<file path="src/rtl/adc_baseline_cal.sv">
// Per-channel ADC baseline calibration: averages 2**LOG2_FRAMES aligned 8-channel frames
// on request and holds the resulting baselines for the downstream correlation stage.
module adc_baseline_cal #(
    parameter int          LOG2_FRAMES  = 6,
    parameter logic [11:0] DEFAULT_BASE = 12'h800
) (
    input  logic        clk,
    input  logic        reset,
    input  logic [11:0] measure_dataread,
    input  logic [2:0]  measure_fifo_ch,
    input  logic        adc_fifo_write_rq,
    input  logic        cal_start,
    output logic [17:0] b0,
    output logic [18:0] b1,
    output logic [17:0] b2,
    output logic [18:0] b3,
    output logic [17:0] b4,
    output logic [18:0] b5,
    output logic [17:0] b6,
    output logic [18:0] b7,
    output logic        cal_busy,
    output logic        cal_done,
    output logic        cal_valid
);

    localparam int ACC_W = 12 + LOG2_FRAMES;
    localparam int CNT_W = LOG2_FRAMES + 1;
    localparam logic [CNT_W-1:0] LAST_FRAME = CNT_W'((1 << LOG2_FRAMES) - 1);

    typedef enum logic [1:0] {
        IDLE,
        ARM,
        ACCUM,
        LOAD
    } state_t;

    state_t             state_reg;
    state_t             state_next;
    logic [11:0]        sample_reg;
    logic [CNT_W-1:0]   frame_cnt_reg;
    logic               cal_done_reg;
    logic               cal_valid_reg;
    logic [2:0]         index;
    logic               acc_clear;
    logic               acc_en;
    logic               cnt_inc;
    logic               load_en;
    logic [11:0]        base_val [8];

    // Tag 0 lands on b6, tag 2 on b0: the 3-bit add wraps modulo 8.
    assign index = measure_fifo_ch + 3'd6;

    always_ff @(posedge clk or posedge reset) begin
        if (reset) begin
            state_reg <= IDLE;
        end else begin
            state_reg <= state_next;
        end
    end

    // cal_start overrides everything, including a strobe in the same cycle.
    always_comb begin
        state_next = state_reg;
        acc_clear  = 1'b0;
        acc_en     = 1'b0;
        cnt_inc    = 1'b0;
        load_en    = 1'b0;
        if (cal_start) begin
            state_next = ARM;
            acc_clear  = 1'b1;
        end else begin
            case (state_reg)
                IDLE: begin
                    state_next = IDLE;
                end
                ARM: begin
                    if (adc_fifo_write_rq && (measure_fifo_ch == 3'd0)) begin
                        state_next = ACCUM;
                        acc_en     = 1'b1;
                    end
                end
                ACCUM: begin
                    if (adc_fifo_write_rq) begin
                        acc_en = 1'b1;
                        if (measure_fifo_ch == 3'd7) begin
                            cnt_inc = 1'b1;
                            if (frame_cnt_reg == LAST_FRAME) begin
                                state_next = LOAD;
                            end
                        end
                    end
                end
                LOAD: begin
                    load_en    = 1'b1;
                    state_next = IDLE;
                end
                default: begin
                    state_next = IDLE;
                end
            endcase
        end
    end

    assign cal_busy = (state_reg == ARM) || (state_reg == ACCUM);

    always_ff @(posedge clk or posedge reset) begin
        if (reset) begin
            sample_reg    <= 12'd0;
            frame_cnt_reg <= '0;
            cal_done_reg  <= 1'b0;
            cal_valid_reg <= 1'b0;
        end else begin
            sample_reg   <= measure_dataread;
            cal_done_reg <= load_en;
            if (load_en) begin
                cal_valid_reg <= 1'b1;
            end
            if (acc_clear) begin
                frame_cnt_reg <= '0;
            end else if (cnt_inc) begin
                frame_cnt_reg <= frame_cnt_reg + 1'b1;
            end
        end
    end

    assign cal_done  = cal_done_reg;
    assign cal_valid = cal_valid_reg;

    generate
        for (genvar gi = 0; gi < 8; gi++) begin : g_chan
            logic [ACC_W-1:0] acc_reg;
            logic [11:0]      base_reg;

            always_ff @(posedge clk or posedge reset) begin
                if (reset) begin
                    acc_reg <= '0;
                end else if (acc_clear) begin
                    acc_reg <= '0;
                end else if (acc_en && (index == 3'(gi))) begin
                    acc_reg <= acc_reg + ACC_W'(sample_reg);
                end
            end

            // Dropping the low LOG2_FRAMES bits is the truncating divide by the frame count.
            always_ff @(posedge clk or posedge reset) begin
                if (reset) begin
                    base_reg <= DEFAULT_BASE;
                end else if (load_en) begin
                    base_reg <= acc_reg[ACC_W-1:LOG2_FRAMES];
                end
            end

            assign base_val[gi] = base_reg;
        end
    endgenerate

    assign b0 = {6'd0, base_val[0]};
    assign b1 = {7'd0, base_val[1]};
    assign b2 = {6'd0, base_val[2]};
    assign b3 = {7'd0, base_val[3]};
    assign b4 = {6'd0, base_val[4]};
    assign b5 = {7'd0, base_val[5]};
    assign b6 = {6'd0, base_val[6]};
    assign b7 = {7'd0, base_val[7]};

endmodule
</file>
<file path="config.mk">
export PLATFORM = asap7
export DESIGN_NAME = adc_baseline_cal
export DESIGN_NICKNAME = d
export VERILOG_FILES = /design/src/rtl/adc_baseline_cal.sv
export SDC_FILE = /design/constraint.sdc
export NUM_CORES = 1
export LEC_CHECK = 0
export BUFFER_PORTS_ARGS = -buffer_cell BUFx4_ASAP7_75t_R
export CAP_MARGIN = 10
export CORE_MARGIN = 1.5
export CORE_UTILIZATION = 60
export CORNER = WC
export DETAILED_ROUTE_END_ITERATION = 10
export PLACE_DENSITY = 0.84
export SLEW_MARGIN = 20
export SYNTH_ARGS = -nofsm -noshare
export SYNTH_HDL_FRONTEND = slang
export SYNTH_SLANG_ARGS = --single-unit
</file>
<file path="constraint.sdc">
# times in ps, capacitances in fF
create_clock -name clk -period 3690 [get_ports clk]
set_input_delay 738 -clock clk [delete_from_list [all_inputs] [get_ports clk]]
set_output_delay 738 -clock clk [all_outputs]
set_load 2 [all_outputs]
</file>
Yosys cells after proc, flatten, opt, wreduce, memory -nomap -nowiden
Index checks and enable logic that the tools add are counted.
Widths: inputs -> output; s select.

operators by class
  equal/unequal tests = 16
  reduce and logical (&&, ||, !) cells = 24
  magnitude comparators = 0
  add/sub/neg operators = 10
  div/mod/pow operators = 0
  muxes and demuxes = 35
  shifts and indexed selects = 0
  bitwise gates (word level) = 0
  multipliers = 0

operator list
  operator             number
  $mux 18              16
  $add 18x12->18       8
  $reduce_bool 2->1    9
  $eq 3x3->1 const B   5
  $mux 7               2
  $ne 3x3->1 const B   4
  $mux 1               10
  $mux 2               5
  $logic_and 1x1->1    9
  $add 7x1->7 const B  1
  $eq 7x6->1 const B   1
  $eq 3x2->1 const B   2
  $logic_not 3->1      2
  $pmux 2 s3           1
  $eq 2x2->1 const B   2
  $reduce_and 4->1     1
  $add 3x3->3 const B  1
  $eq 3x1->1 const B   1
  $eq 2x1->1 const B   1
  $logic_not 2->1      1
  $pmux 1 s2           1
  $reduce_or 2->1      1
  $logic_or 1x1->1     1

storage, ports and cells
  memories = 0
  bits in registers = 263
  input port bits = 19
  latch bits = 0
  memory bits (read-only) = 0
  RAM bits = 0
  output and inout port bits = 151

Logic depth before layout (Yosys ltp)
Gate-level depths: netlist of the first run.

  depth in word-level cells = 8
  gate-level depth with buffers = 12

Least setup slack after synthesis of the first run
No wires, ideal clock.

  kind = input port to flip-flop
  start = in cal_start
  end = reg g_chan[0].acc_reg[16]
  cell stages on the path = 8
  setup slack = 2,540.3 ps
  setup time = 34.1 ps
  data required time = 3,655.9 ps
  arrival time = 1,115.6 ps
  cells stage by stage = BUFx2 > OR3x1 > OR4x1 > BUFx3 > OR5x1 > AOI21x1 > AND3x1 > OA21x2

between the ends
  cells in the longest elaborated chain, start to end = 3

RTL lines
  element                             RTL line  RTL
  start, declared                     12        input logic cal_start,
  $mux 1                              68        if (cal_start) begin
  $logic_and 1x1->1                   139       end else if (acc_en && (index == 3'(gi))) begin
  $reduce_bool 2->1 (no source line)  --
  end signal, assigned                140       acc_reg <= acc_reg + ACC_W'(sample_reg);
  end, declared                       131       logic [ACC_W-1:0] acc_reg;

Parallel ways exist; a longest one is shown, timed or not.
A chain may end at the register's enable or synchronous reset.

Worst setup path after layout of the first run
  start = reg state_reg[1]
  end = out cal_busy

between the ends
  cells in the longest elaborated chain, start to end = 2

RTL lines
  element                                   RTL line  RTL
  start, declared                           37        state_t state_reg;
  start signal, assigned                    57        state_reg <= state_next;
  $eq 2x1->1 or $eq 2x2->1 (tied branches)  104       assign cal_busy = (state_reg == ARM) || (state_reg == ACCUM);
  $logic_or 1x1->1 (*)                      104
  end, declared                             21        output logic cal_busy,

Mark *: on every way between the ends. The rest lies on a longest branch, timed or not.

==> results of run 1 <==
[worst max-delay path, stage by stage (launching register included)]
cell         delay, ps
DFFASRHQNx1        132
XNOR2x2             80
INVx1               23
BUFx4               42
[cell type report]
| type | instances | area share [%] |
|---|---|---|
| Multi-Input combinational cell | 1357 | 50.58 |
| Sequential cell | 263 | 33.07 |
| Timing Repair Buffer | 150 | 5.295 |
| Tie cell | 315 | 4.570 |
| Inverter | 179 | 2.650 |
| Clock buffer | 19 | 1.780 |
| Tap cell | 156 | 1.509 |
| Clock inverter | 11 | 0.5465 |
[final timing paths]
path                                    endpoint           from  slack (ps)  cells after the start
min reg2reg                            cal_valid      cal_valid          83                      1
min in group asynchronous  g_chan[1].base_reg[3]          reset         650                      2
min                                    cal_valid      cal_valid          83                      1
max in group asynchronous   g_chan[2].acc_reg[3]          reset        2669                      5
max reg2reg                g_chan[1].acc_reg[10]  sample_reg[1]        2945                      9
max                                     cal_busy   state_reg[1]        2546                      3
[placed cells by master (no fill, tap or decap), types with 5 or more instances in the layout]
master and n:
AND2x2 110, AND3x1 97, AND4x1 17, AND5x1 11, AO211x2 6, AO21x1 58
AO31x2 8, AOI211x1 7, AOI21x1 24, BUFx16f 16, BUFx2 12, BUFx3 5
BUFx4 117, BUFx5 6, BUFx8 5, DFFASRHQNx1 263, FAx1 8, INVx1 174
INVx5 6, MAJx2 79, NAND2x1 155, NAND3x1 10, NOR2x1 41, NOR3x1 14
OA211x2 36, OA21x2 148, OA22x2 24, OA31x2 17, OAI21x1 78, OR2x2 73
OR3x1 98, OR4x1 41, OR5x1 8, TIEHIx1 263, TIELOx1 52, XNOR2x1 10
XNOR2x2 87, XOR2x2 66
[kinds of logic after synthesis]
| group | Yosys count | share of synthesized area (%) |
|---|---|---|
| xor+xnor | 163 | 9.549 |
| flops | 263 | 36.21 |
| simple gates | 679 | 22.79 |
| other cells | 2 | 0.03178 |
| buf+inv | 372 | 8.362 |
| fa+ha+maj | 87 | 4.359 |
| compound gates | 428 | 18.70 |
[stage by stage]
stage          total power (W)  hold slack, ps  util, %  cell area [µm²]  cells
2_1_floorplan       0.00009551           78.20        -            289.0   2307
3_3_place_gp         0.0001095           81.14    64.97            292.6   2411
3_5_place_dp         0.0001102           82.37    64.97            292.6   2411
4_1_cts              0.0001614           82.70    66.53            299.6   2441
5_1_grt              0.0001663           86.03    66.95            301.5   2450
6_report             0.0001611           82.90    66.95            301.5   2450
[per-layer routing]
layer / GRT usage (%) / vias up / wire (µm)
M7: 0 / - / 0
M6: 0 / 0 / 0
M5: 1.792 / 0 / 146
M4: 1.507 / 139 / 612
M3: 23.31 / 1253 / 2837
M2: 26.38 / 10560 / 1924
M1: - / 6881 / -
[report_power, final]
part           leakage (nW)  switching (W)  internal (W)
clock                   137      0.0000259     0.0000257
sequential              551     0.00000372     0.0000561
combinational          2550      0.0000225     0.0000240
total                  3240      0.0000521      0.000106
==> results.md, run 1 <==
* Min Tclk post-route at 1144 ps
* CTS buffer count at 17
* ANT cells at 0
* Max-cap viol count at 0
* DR vias/cell at 7.689
* Final WL at 5521 µm
* Row count at 78
* Ys async rst share at 100.0%
* Final Worst Setup Slack at 2546 ps
* Post-synth top cells: DFFASRHQNx1, INVx1, BUFx2, NAND2x1, OA21x2
* Fin crit share at 30.99%
* Setup TNS at 0 ps
* Leak at 3239 nW
* Register area at 99.70 µm²
* Area contributors post-synth: DFFASRHQNx1, OA21x2, XNOR2x2, NAND2x1, BUFx2
* Power Density at 534.5 mW/mm²
* Fill cells at 2246
* Post-synth top area share at 36.21%
* Final HPWL DP at 3912 µm
* Yosys top cell by area: DFFASRHQNx1
* Worst EP arrival at 406 ps
* Cts repair resizes at 0
* Final ANT Viol Nets at 0
* CTS root buffer: BUFx8
* Share of post-route cells with drive strength above 1 at 37.14%
* Critical path endpoint category: output port
* Most frequent cell after synthesis: DFFASRHQNx1
* Total die area at 596.3 µm²
* Total core area at 450.3 µm²
* Die Span X at 24.42 µm
* Port Buffers at 117
* Number of global-route vias before repair at 17120
* Mean post-synth cell area at 0.1381 µm²
* Distinct cells, synth at 48
* # hold bufs at CTS at 0
* Ys flop type: DFFASRHQNx1
* Ys Warns at 1
* GPL Wtd Cong at 0.5604
* Required @ worst endpoint at 2952 ps
* Synthesized area at 275.3 µm²
* Die Y at 24.42 µm
* Placement Setup Slack at 2437 ps
* Max Slew Vio Count at 0
* Worst slew pin tran at 248.8 ps
* Skew final at 12.55 ps
* RSZ-0062 raised after global routing: false
* Global-route wire length before repair at 8670 µm
* Number of flip-flops in the largest register at 144
* Pre-Repair DR Iteration Count at 4
* Remaining Overflow, GRT at 0
* Setup violators final at 0
* Pin count of the biggest net entering global routing at 79
* VDD IR max at 0.5426 mV
* Remaining DRCs at 0
* Final Hold Fails at 0
* CTS tree: done
* Hold Path Class: reg2reg
* CTS Buffer Depth at 3
* Num ports at 170
* Routed WL per cell at 2.253 µm
* CP max FO at 9
* Worst skew pair latency at 128 ps
* Clk sinks at 263
* Area grow syn2layout at 9.511%
* FF+latch count, synth at 263
* Outcome: finished clean
* H-tree depth at 1
* DRT iter0 DRCs at 587
* Final nets at 2310
* Post-CTS Setup Repair Bufs at 0
* All-Layer GR Usage at 10.89%
* Reg clk slew, reported paths at 24 ps
* Setup crit start kind: register
* Slew headroom at 22.24%
* Post-Synthesis Cells at 1994
* Fmax at 874.4 MHz
* Multi-input logic area at 152.5 µm²
* Initial Utilization at 61.13%
* Seq/Total Area, Yosys at 36.21%
* Via Count at 18840
* WS Path Type: reg2out
Power figures use the tool's default switching activity.
==> inputs of run 2 (changes only) <==
- CORE_UTILIZATION: 60 -> 55
- PLACE_DENSITY: 0.84 -> 0.81
- clock period: 3690 -> 980 ps (I/O delays scaled with it)
==> results.md, run 2 (synthesis results as in run 1) <==
* Final non-filler cell total at 2460 (was 2450)
* Setup violators final at 0 (unchanged)
* Final WL at 5612 µm (was 5521 µm)
* Final nets at 2314 (was 2310)
* Worst skew pair latency at 123 ps (was 128 ps)
* Final Hold Fails at 0 (unchanged)
* Worst slew pin tran at 247.4 ps (was 248.8 ps)
* Post-CTS Setup Repair Bufs at 0 (unchanged)
* Fin crit share at 68.77%
* WP buf/inv at 1 (was 2)
* Cell chain of the critical path: BUFx2 -> XNOR2x1 -> OR5x1 -> OA211x2 -> AO21x1 -> OA21x2 -> XOR2x2 -> AND2x2 (was XNOR2x2 -> INVx1 -> BUFx4)
* Switching Share at 31.51% (was 32.35%)
* Share of post-route cells with drive strength above 1 at 37.15% (was 37.14%)
* CTS tree: done (unchanged)
* Die Y at 25.37 µm (was 24.42 µm)
* RSZ-0062 raised after global routing: false (unchanged)
* Cts repair resizes at 0 (unchanged)
* Required @ worst endpoint at 1066 ps (was 2952 ps)
* CP max stage delay at 147 ps (was 132 ps)
* Routed WL per cell at 2.281 µm (was 2.253 µm)
* DRT M2 WL at 2012 µm (was 1924 µm)
* Worst hold margin at 81.69 ps (was 82.90 ps)
* Worst EP arrival at 760 ps (was 406 ps)
* Leak at 3256 nW (was 3239 nW)
* Psw at 0.0001884 W (was 0.00005212 W)
* Final ANT Viol Nets at 0 (unchanged)
* Clock power share at 32.6% (was 32.1%)
* Number of flip-flops in the largest register at 144 (unchanged)
* Number of global-route vias before repair at 17130 (was 17120)
* P_int at 0.0004064 W (was 0.0001058 W)
* Hold Path Class: reg2reg (unchanged)
* Tot Pwr at 0.0005981 W (was 0.0001611 W)
* Die Span X at 25.37 µm (was 24.42 µm)
* Placement Setup Slack at 266.7 ps (was 2437 ps)
* Hold path start: cal_valid (unchanged)
* M4 routed WL at 535 µm (was 612 µm)
* GPL Wtd Cong at 0.5716 (was 0.5604)
* Critical path endpoint category: register (was output port)
* Min Tclk post-route at 674.0 ps
* CTS buffer count at 17 (unchanged)
* CP max FO at 18 (was 9)
* Slew headroom at 22.67% (was 22.24%)
* Setup crit start kind: register (unchanged)
* ANT cells at 0 (unchanged)
* H-tree depth at 1 (unchanged)
* Skew final at 11.95 ps (was 12.55 ps)
* Power share of the combinational group at 29.6% (was 30.4%)
* CP max stage cell: DFFASRHQNx1 (unchanged)
* Pin count of the biggest net entering global routing at 84 (was 79)
* Routed wl M3 at 2911 µm (was 2837 µm)
* All-Layer GR Usage at 10.19% (was 10.89%)
* Row count at 82 (was 78)
* Max-cap viol count at 0 (unchanged)
* Via Count at 18880 (was 18840)
* Setup TNS at 0 ps (unchanged)
* VDD IR max at 1.386 mV (was 0.5426 mV)
* Total core area at 495.0 µm² (was 450.3 µm²)
* Most frequent cells in the layout: DFFASRHQNx1, TIEHIx1, INVx1 (unchanged)
* Remaining DRCs at 0 (unchanged)
* Clk sinks at 263 (unchanged)
* Global-route wire length before repair at 8765 µm (was 8670 µm)
* # hold bufs at CTS at 0 (unchanged)
* Outcome: finished clean (unchanged)
* Reg clk slew, reported paths at 22 ps (was 24 ps)
* Cell family with most CP delay: compound AO/OA/AOI/OAI gates (was flip-flops)
* Sequential share of power at 37.8% (was 37.5%)
* Initial Utilization at 55.62% (was 61.13%)
* WS Path Type: reg2reg (was reg2out)
* Placed Cells at 2429 (was 2411)
* CTS Buffer Depth at 3 (unchanged)
* DRT iter0 DRCs at 356 (was 587)
* Remaining Overflow, GRT at 0 (unchanged)
* Port Buffers at 117 (unchanged)
* Max Slew Vio Count at 0 (unchanged)
* Fmax at 1484 MHz
* Num ports at 170 (unchanged)
* Final Worst Setup Slack at 306.0 ps (was 2546 ps)
* Worst r2r src: sample_reg[6] (was sample_reg[1])
* Final HPWL DP at 4052 µm (was 3912 µm)
* CTS root buffer: BUFx8 (unchanged)
* Worst setup path startpoint: sample_reg[6] (was state_reg[1])
* Pre-Repair DR Iteration Count at 4 (unchanged)
* Power Density at 1983 mW/mm² (was 534.5 mW/mm²)
* Area grow syn2layout at 9.543% (was 9.511%)
* Total die area at 643.7 µm² (was 596.3 µm²)
* Reg-to-reg slack, setup at 306 ps (was 2945 ps)
* DR vias/cell at 7.676 (was 7.689)
==> run 2: power groups by stage <==
stage	Combinational (W)	Clock (W)	Sequential, W
global route	0.000186	0.000204	0.000227
finish	0.000177	0.000195	0.000226
floorplan	0.000122	0	0.000227
CTS	0.000178	0.000196	0.000226
detailed placement	0.000177	0	0.000230
global placement	0.000176	0	0.000230
==> run 2: path summary, 6_finish.rpt <==
kind / endpoint / depth (start not counted)
setup / recovery: g_chan[0].acc_reg[13] / 8
hold / removal: cal_valid / 1
setup reg to reg: g_chan[0].acc_reg[13] / 8
hold reg to reg: cal_valid / 1
max in group asynchronous: g_chan[0].base_reg[11] / 3
min in group asynchronous: g_chan[0].base_reg[5] / 2
==> run 2: area by class of cell <==
class	instances	area [µm²]
Sequential cell	263	99.70
Multi-Input combinational cell	1357	152.5
Clock inverter	5	0.7144
Tap cell	164	4.782
Fill cell	2401	193.4
Tie cell	315	13.78
Clock buffer	23	6.153
Inverter	179	8.077
Timing Repair Buffer	154	15.88
==> run 2: layer usage <==
| layer | track usage (%) | part of all wire (%) |
|---|---|---|
| M2 | 23.76 | 36 |
| M3 | 22.42 | 52 |
| M4 | 1.227 | 9.5 |
| M5 | 1.854 | 2.7 |
| M6 | 0 | 0 |
| M7 | 0 | 0 |
==> run 2: per-stage QoR <==
stage | utilization [%] | area (µm²)
final | 60.93 | 301.6
after global routing | 60.93 | 301.6
after CTS | 60.73 | 300.6
after detailed placement | 59.35 | 293.7
after global placement | 59.35 | 293.7
after floorplan | - | 289.0
==> inputs of run 3 (changes only) <==
- CORE_UTILIZATION: 55 -> 60
- PLACE_DENSITY: 0.81 -> 0.84
- clock period: 980 -> 626 ps (I/O delays scaled with it)
==> results.md, run 3 (synthesis results as in run 1) <==
* Outcome: finished clean (unchanged)
* Final nets at 2346 (was 2314)
* Number of global-route vias before repair at 17180 (was 17130)
* CTS buffer count at 17 (unchanged)
* Cell chain of the critical path: BUFx3 -> XNOR2x1 -> OR5x1 -> OA211x2 -> AO21x1 -> OA21x2 -> XOR2x2 -> AND2x2 (was BUFx2 -> XNOR2x1 -> OR5x1 -> OA211x2 -> AO21x1 -> OA21x2 -> XOR2x2 -> AND2x2)
* Setup TNS at 0 ps (unchanged)
* CP max stage delay at 117 ps (was 147 ps)
* Cell family with most CP delay: compound AO/OA/AOI/OAI gates (unchanged)
* # hold bufs at CTS at 0 (unchanged)
* DR vias/cell at 7.772 (was 7.676)
* Fmax at 1668 MHz (was 1484 MHz)
* Required @ worst endpoint at 713 ps (was 1066 ps)
* Final Worst Setup Slack at 26.61 ps (was 306.0 ps)
* Worst r2r src: sample_reg[6] (unchanged)
* DRT iter0 DRCs at 456 (was 356)
* Via Count at 19300 (was 18880)
* Power Density at 3062 mW/mm² (was 1983 mW/mm²)
* Routed WL per cell at 2.270 µm (was 2.281 µm)
* Worst slew pin tran at 205.2 ps (was 247.4 ps)
* VDD IR max at 3.007 mV (was 1.386 mV)
* Worst Hold Path EP: sample_reg[5] (was cal_valid)
* Die Span X at 24.42 µm (was 25.37 µm)
* Hold path start: measure_dataread[5] (was cal_valid)
* Post-CTS Setup Repair Bufs at 0 (unchanged)
* WS Path Type: reg2reg (unchanged)
* Row count at 78 (was 82)
* Skew final at 12.54 ps (was 11.95 ps)
* Remaining Overflow, GRT at 0 (unchanged)
* CTS tree: done (unchanged)
* Max Slew Vio Count at 0 (unchanged)
* Reg2reg end: g_chan[0].acc_reg[13] (unchanged)
* Num ports at 170 (unchanged)
* Most frequent cells in the layout: DFFASRHQNx1, TIEHIx1, INVx1 (unchanged)
* Clk sinks at 263 (unchanged)
* Final Hold Fails at 0 (unchanged)
* Remaining DRCs at 0 (unchanged)
* Worst EP arrival at 686 ps (was 760 ps)
* Min Tclk post-route at 599.4 ps (was 674.0 ps)
* Reg clk slew, reported paths at 24 ps (was 22 ps)
* Area grow syn2layout at 10.44% (was 9.543%)
* All-Layer GR Usage at 11.14% (was 10.19%)
* Number of flip-flops in the largest register at 144 (unchanged)
* CP max FO at 21 (was 18)
* Initial Utilization at 61.13% (was 55.62%)
* Leak at 3301 nW (was 3256 nW)
* Share of post-route cells with drive strength above 1 at 38.03% (was 37.15%)
* Final ANT Viol Nets at 0 (unchanged)
* Cts repair resizes at 0 (unchanged)
* Die Y at 24.42 µm (was 25.37 µm)
* Worst reg2reg path depth at 8 (unchanged)
* Pin count of the biggest net entering global routing at 85 (was 84)
* CP max stage cell: DFFASRHQNx1 (unchanged)
* Pre-Repair DR Iteration Count at 4 (unchanged)
* ANT cells at 0 (unchanged)
* GPL Wtd Cong at 0.5787 (was 0.5716)
* Total core area at 450.3 µm² (was 495.0 µm²)
* Worst skew pair latency at 124 ps (was 123 ps)
* Placed Cells at 2455 (was 2429)
* Worst Hold Path Cells at 1 (unchanged)
* Hold Path Class: in2reg (was reg2reg)
* WP buf/inv at 1 (unchanged)
* Fin crit share at 95.75% (was 68.77%)
* CTS Buffer Depth at 3 (unchanged)
* Setup crit start kind: register (unchanged)
* Port Buffers at 117 (unchanged)
* Worst setup path startpoint: sample_reg[6] (unchanged)
* Slew headroom at 35.88% (was 22.67%)
* Final HPWL DP at 4210 µm (was 4052 µm)
* Setup violators final at 0 (unchanged)
* H-tree depth at 1 (unchanged)
* RSZ-0062 raised after global routing: false (unchanged)
* Critical path endpoint category: register (unchanged)
* Total die area at 596.3 µm² (was 643.7 µm²)
* CTS root buffer: BUFx8 (unchanged)
* Reg-to-reg slack, setup at 27 ps (was 306 ps)
* Final WL at 5637 µm (was 5612 µm)
* Max-cap viol count at 0 (unchanged)
* Global-route wire length before repair at 8829 µm (was 8765 µm)
* Final non-filler cell total at 2483 (was 2460)
* Placement Setup Slack at 35.79 ps (was 266.7 ps)
## run 3: cell type report
class / instances / area [µm²]
fill: 2237 / 146.3
timing repair buffer: 186 / 18.71
inverter: 179 / 8.106
clock inverter: 3 / 0.5395
tie: 315 / 13.78
multi-input combinational: 1357 / 152.5
clock buffer: 24 / 6.167
tap: 156 / 4.549
sequential: 263 / 99.70
## run 3: worst max path at each step
stage                                       end  cells after the start
after floorplan           g_chan[1].acc_reg[10]                     12
after global placement    g_chan[1].acc_reg[10]                     10
after detailed placement  g_chan[1].acc_reg[10]                     10
after CTS                 g_chan[0].acc_reg[13]                      8
after global routing      g_chan[0].acc_reg[13]                      8
final                     g_chan[0].acc_reg[13]                      8
## run 3: per-layer routing
| metal | wire (µm) | global-route usage, % | share of wire [%] | up-vias |
|---|---|---|---|---|
| M6 | 0 | 0 | 0 | 0 |
| M1 | - | - | - | 6943 |
| M2 | 1929 | 26.78 | 34 | 10760 |
| M3 | 2870 | 23.93 | 51 | 1440 |
| M4 | 695 | 1.741 | 12 | 151 |
| M5 | 141 | 1.745 | 2.5 | 0 |
| M7 | 0 | 0 | 0 | - |
## run 3: power breakdown
group	internal [W]	switching, W
combinational	0.000142	0.000134
clock	0.000163	0.000138
sequential	0.000331	0.0000208
total	0.000636	0.000292
## run 3: metrics by stage
stage / cell area (µm²) / total power, W / util [%] / hold slack [ps]
CTS: 303.6 / 0.0009350 / 67.41 / 10.38
global placement: 296.9 / 0.0006336 / 65.93 / 81.11
finish: 304.0 / 0.0009311 / 67.51 / 12.54
detailed placement: 296.9 / 0.0006370 / 65.93 / 83.03
global route: 304.0 / 0.0009621 / 67.51 / 7.142
floorplan: 289.2 / 0.0005455 / - / 78.20
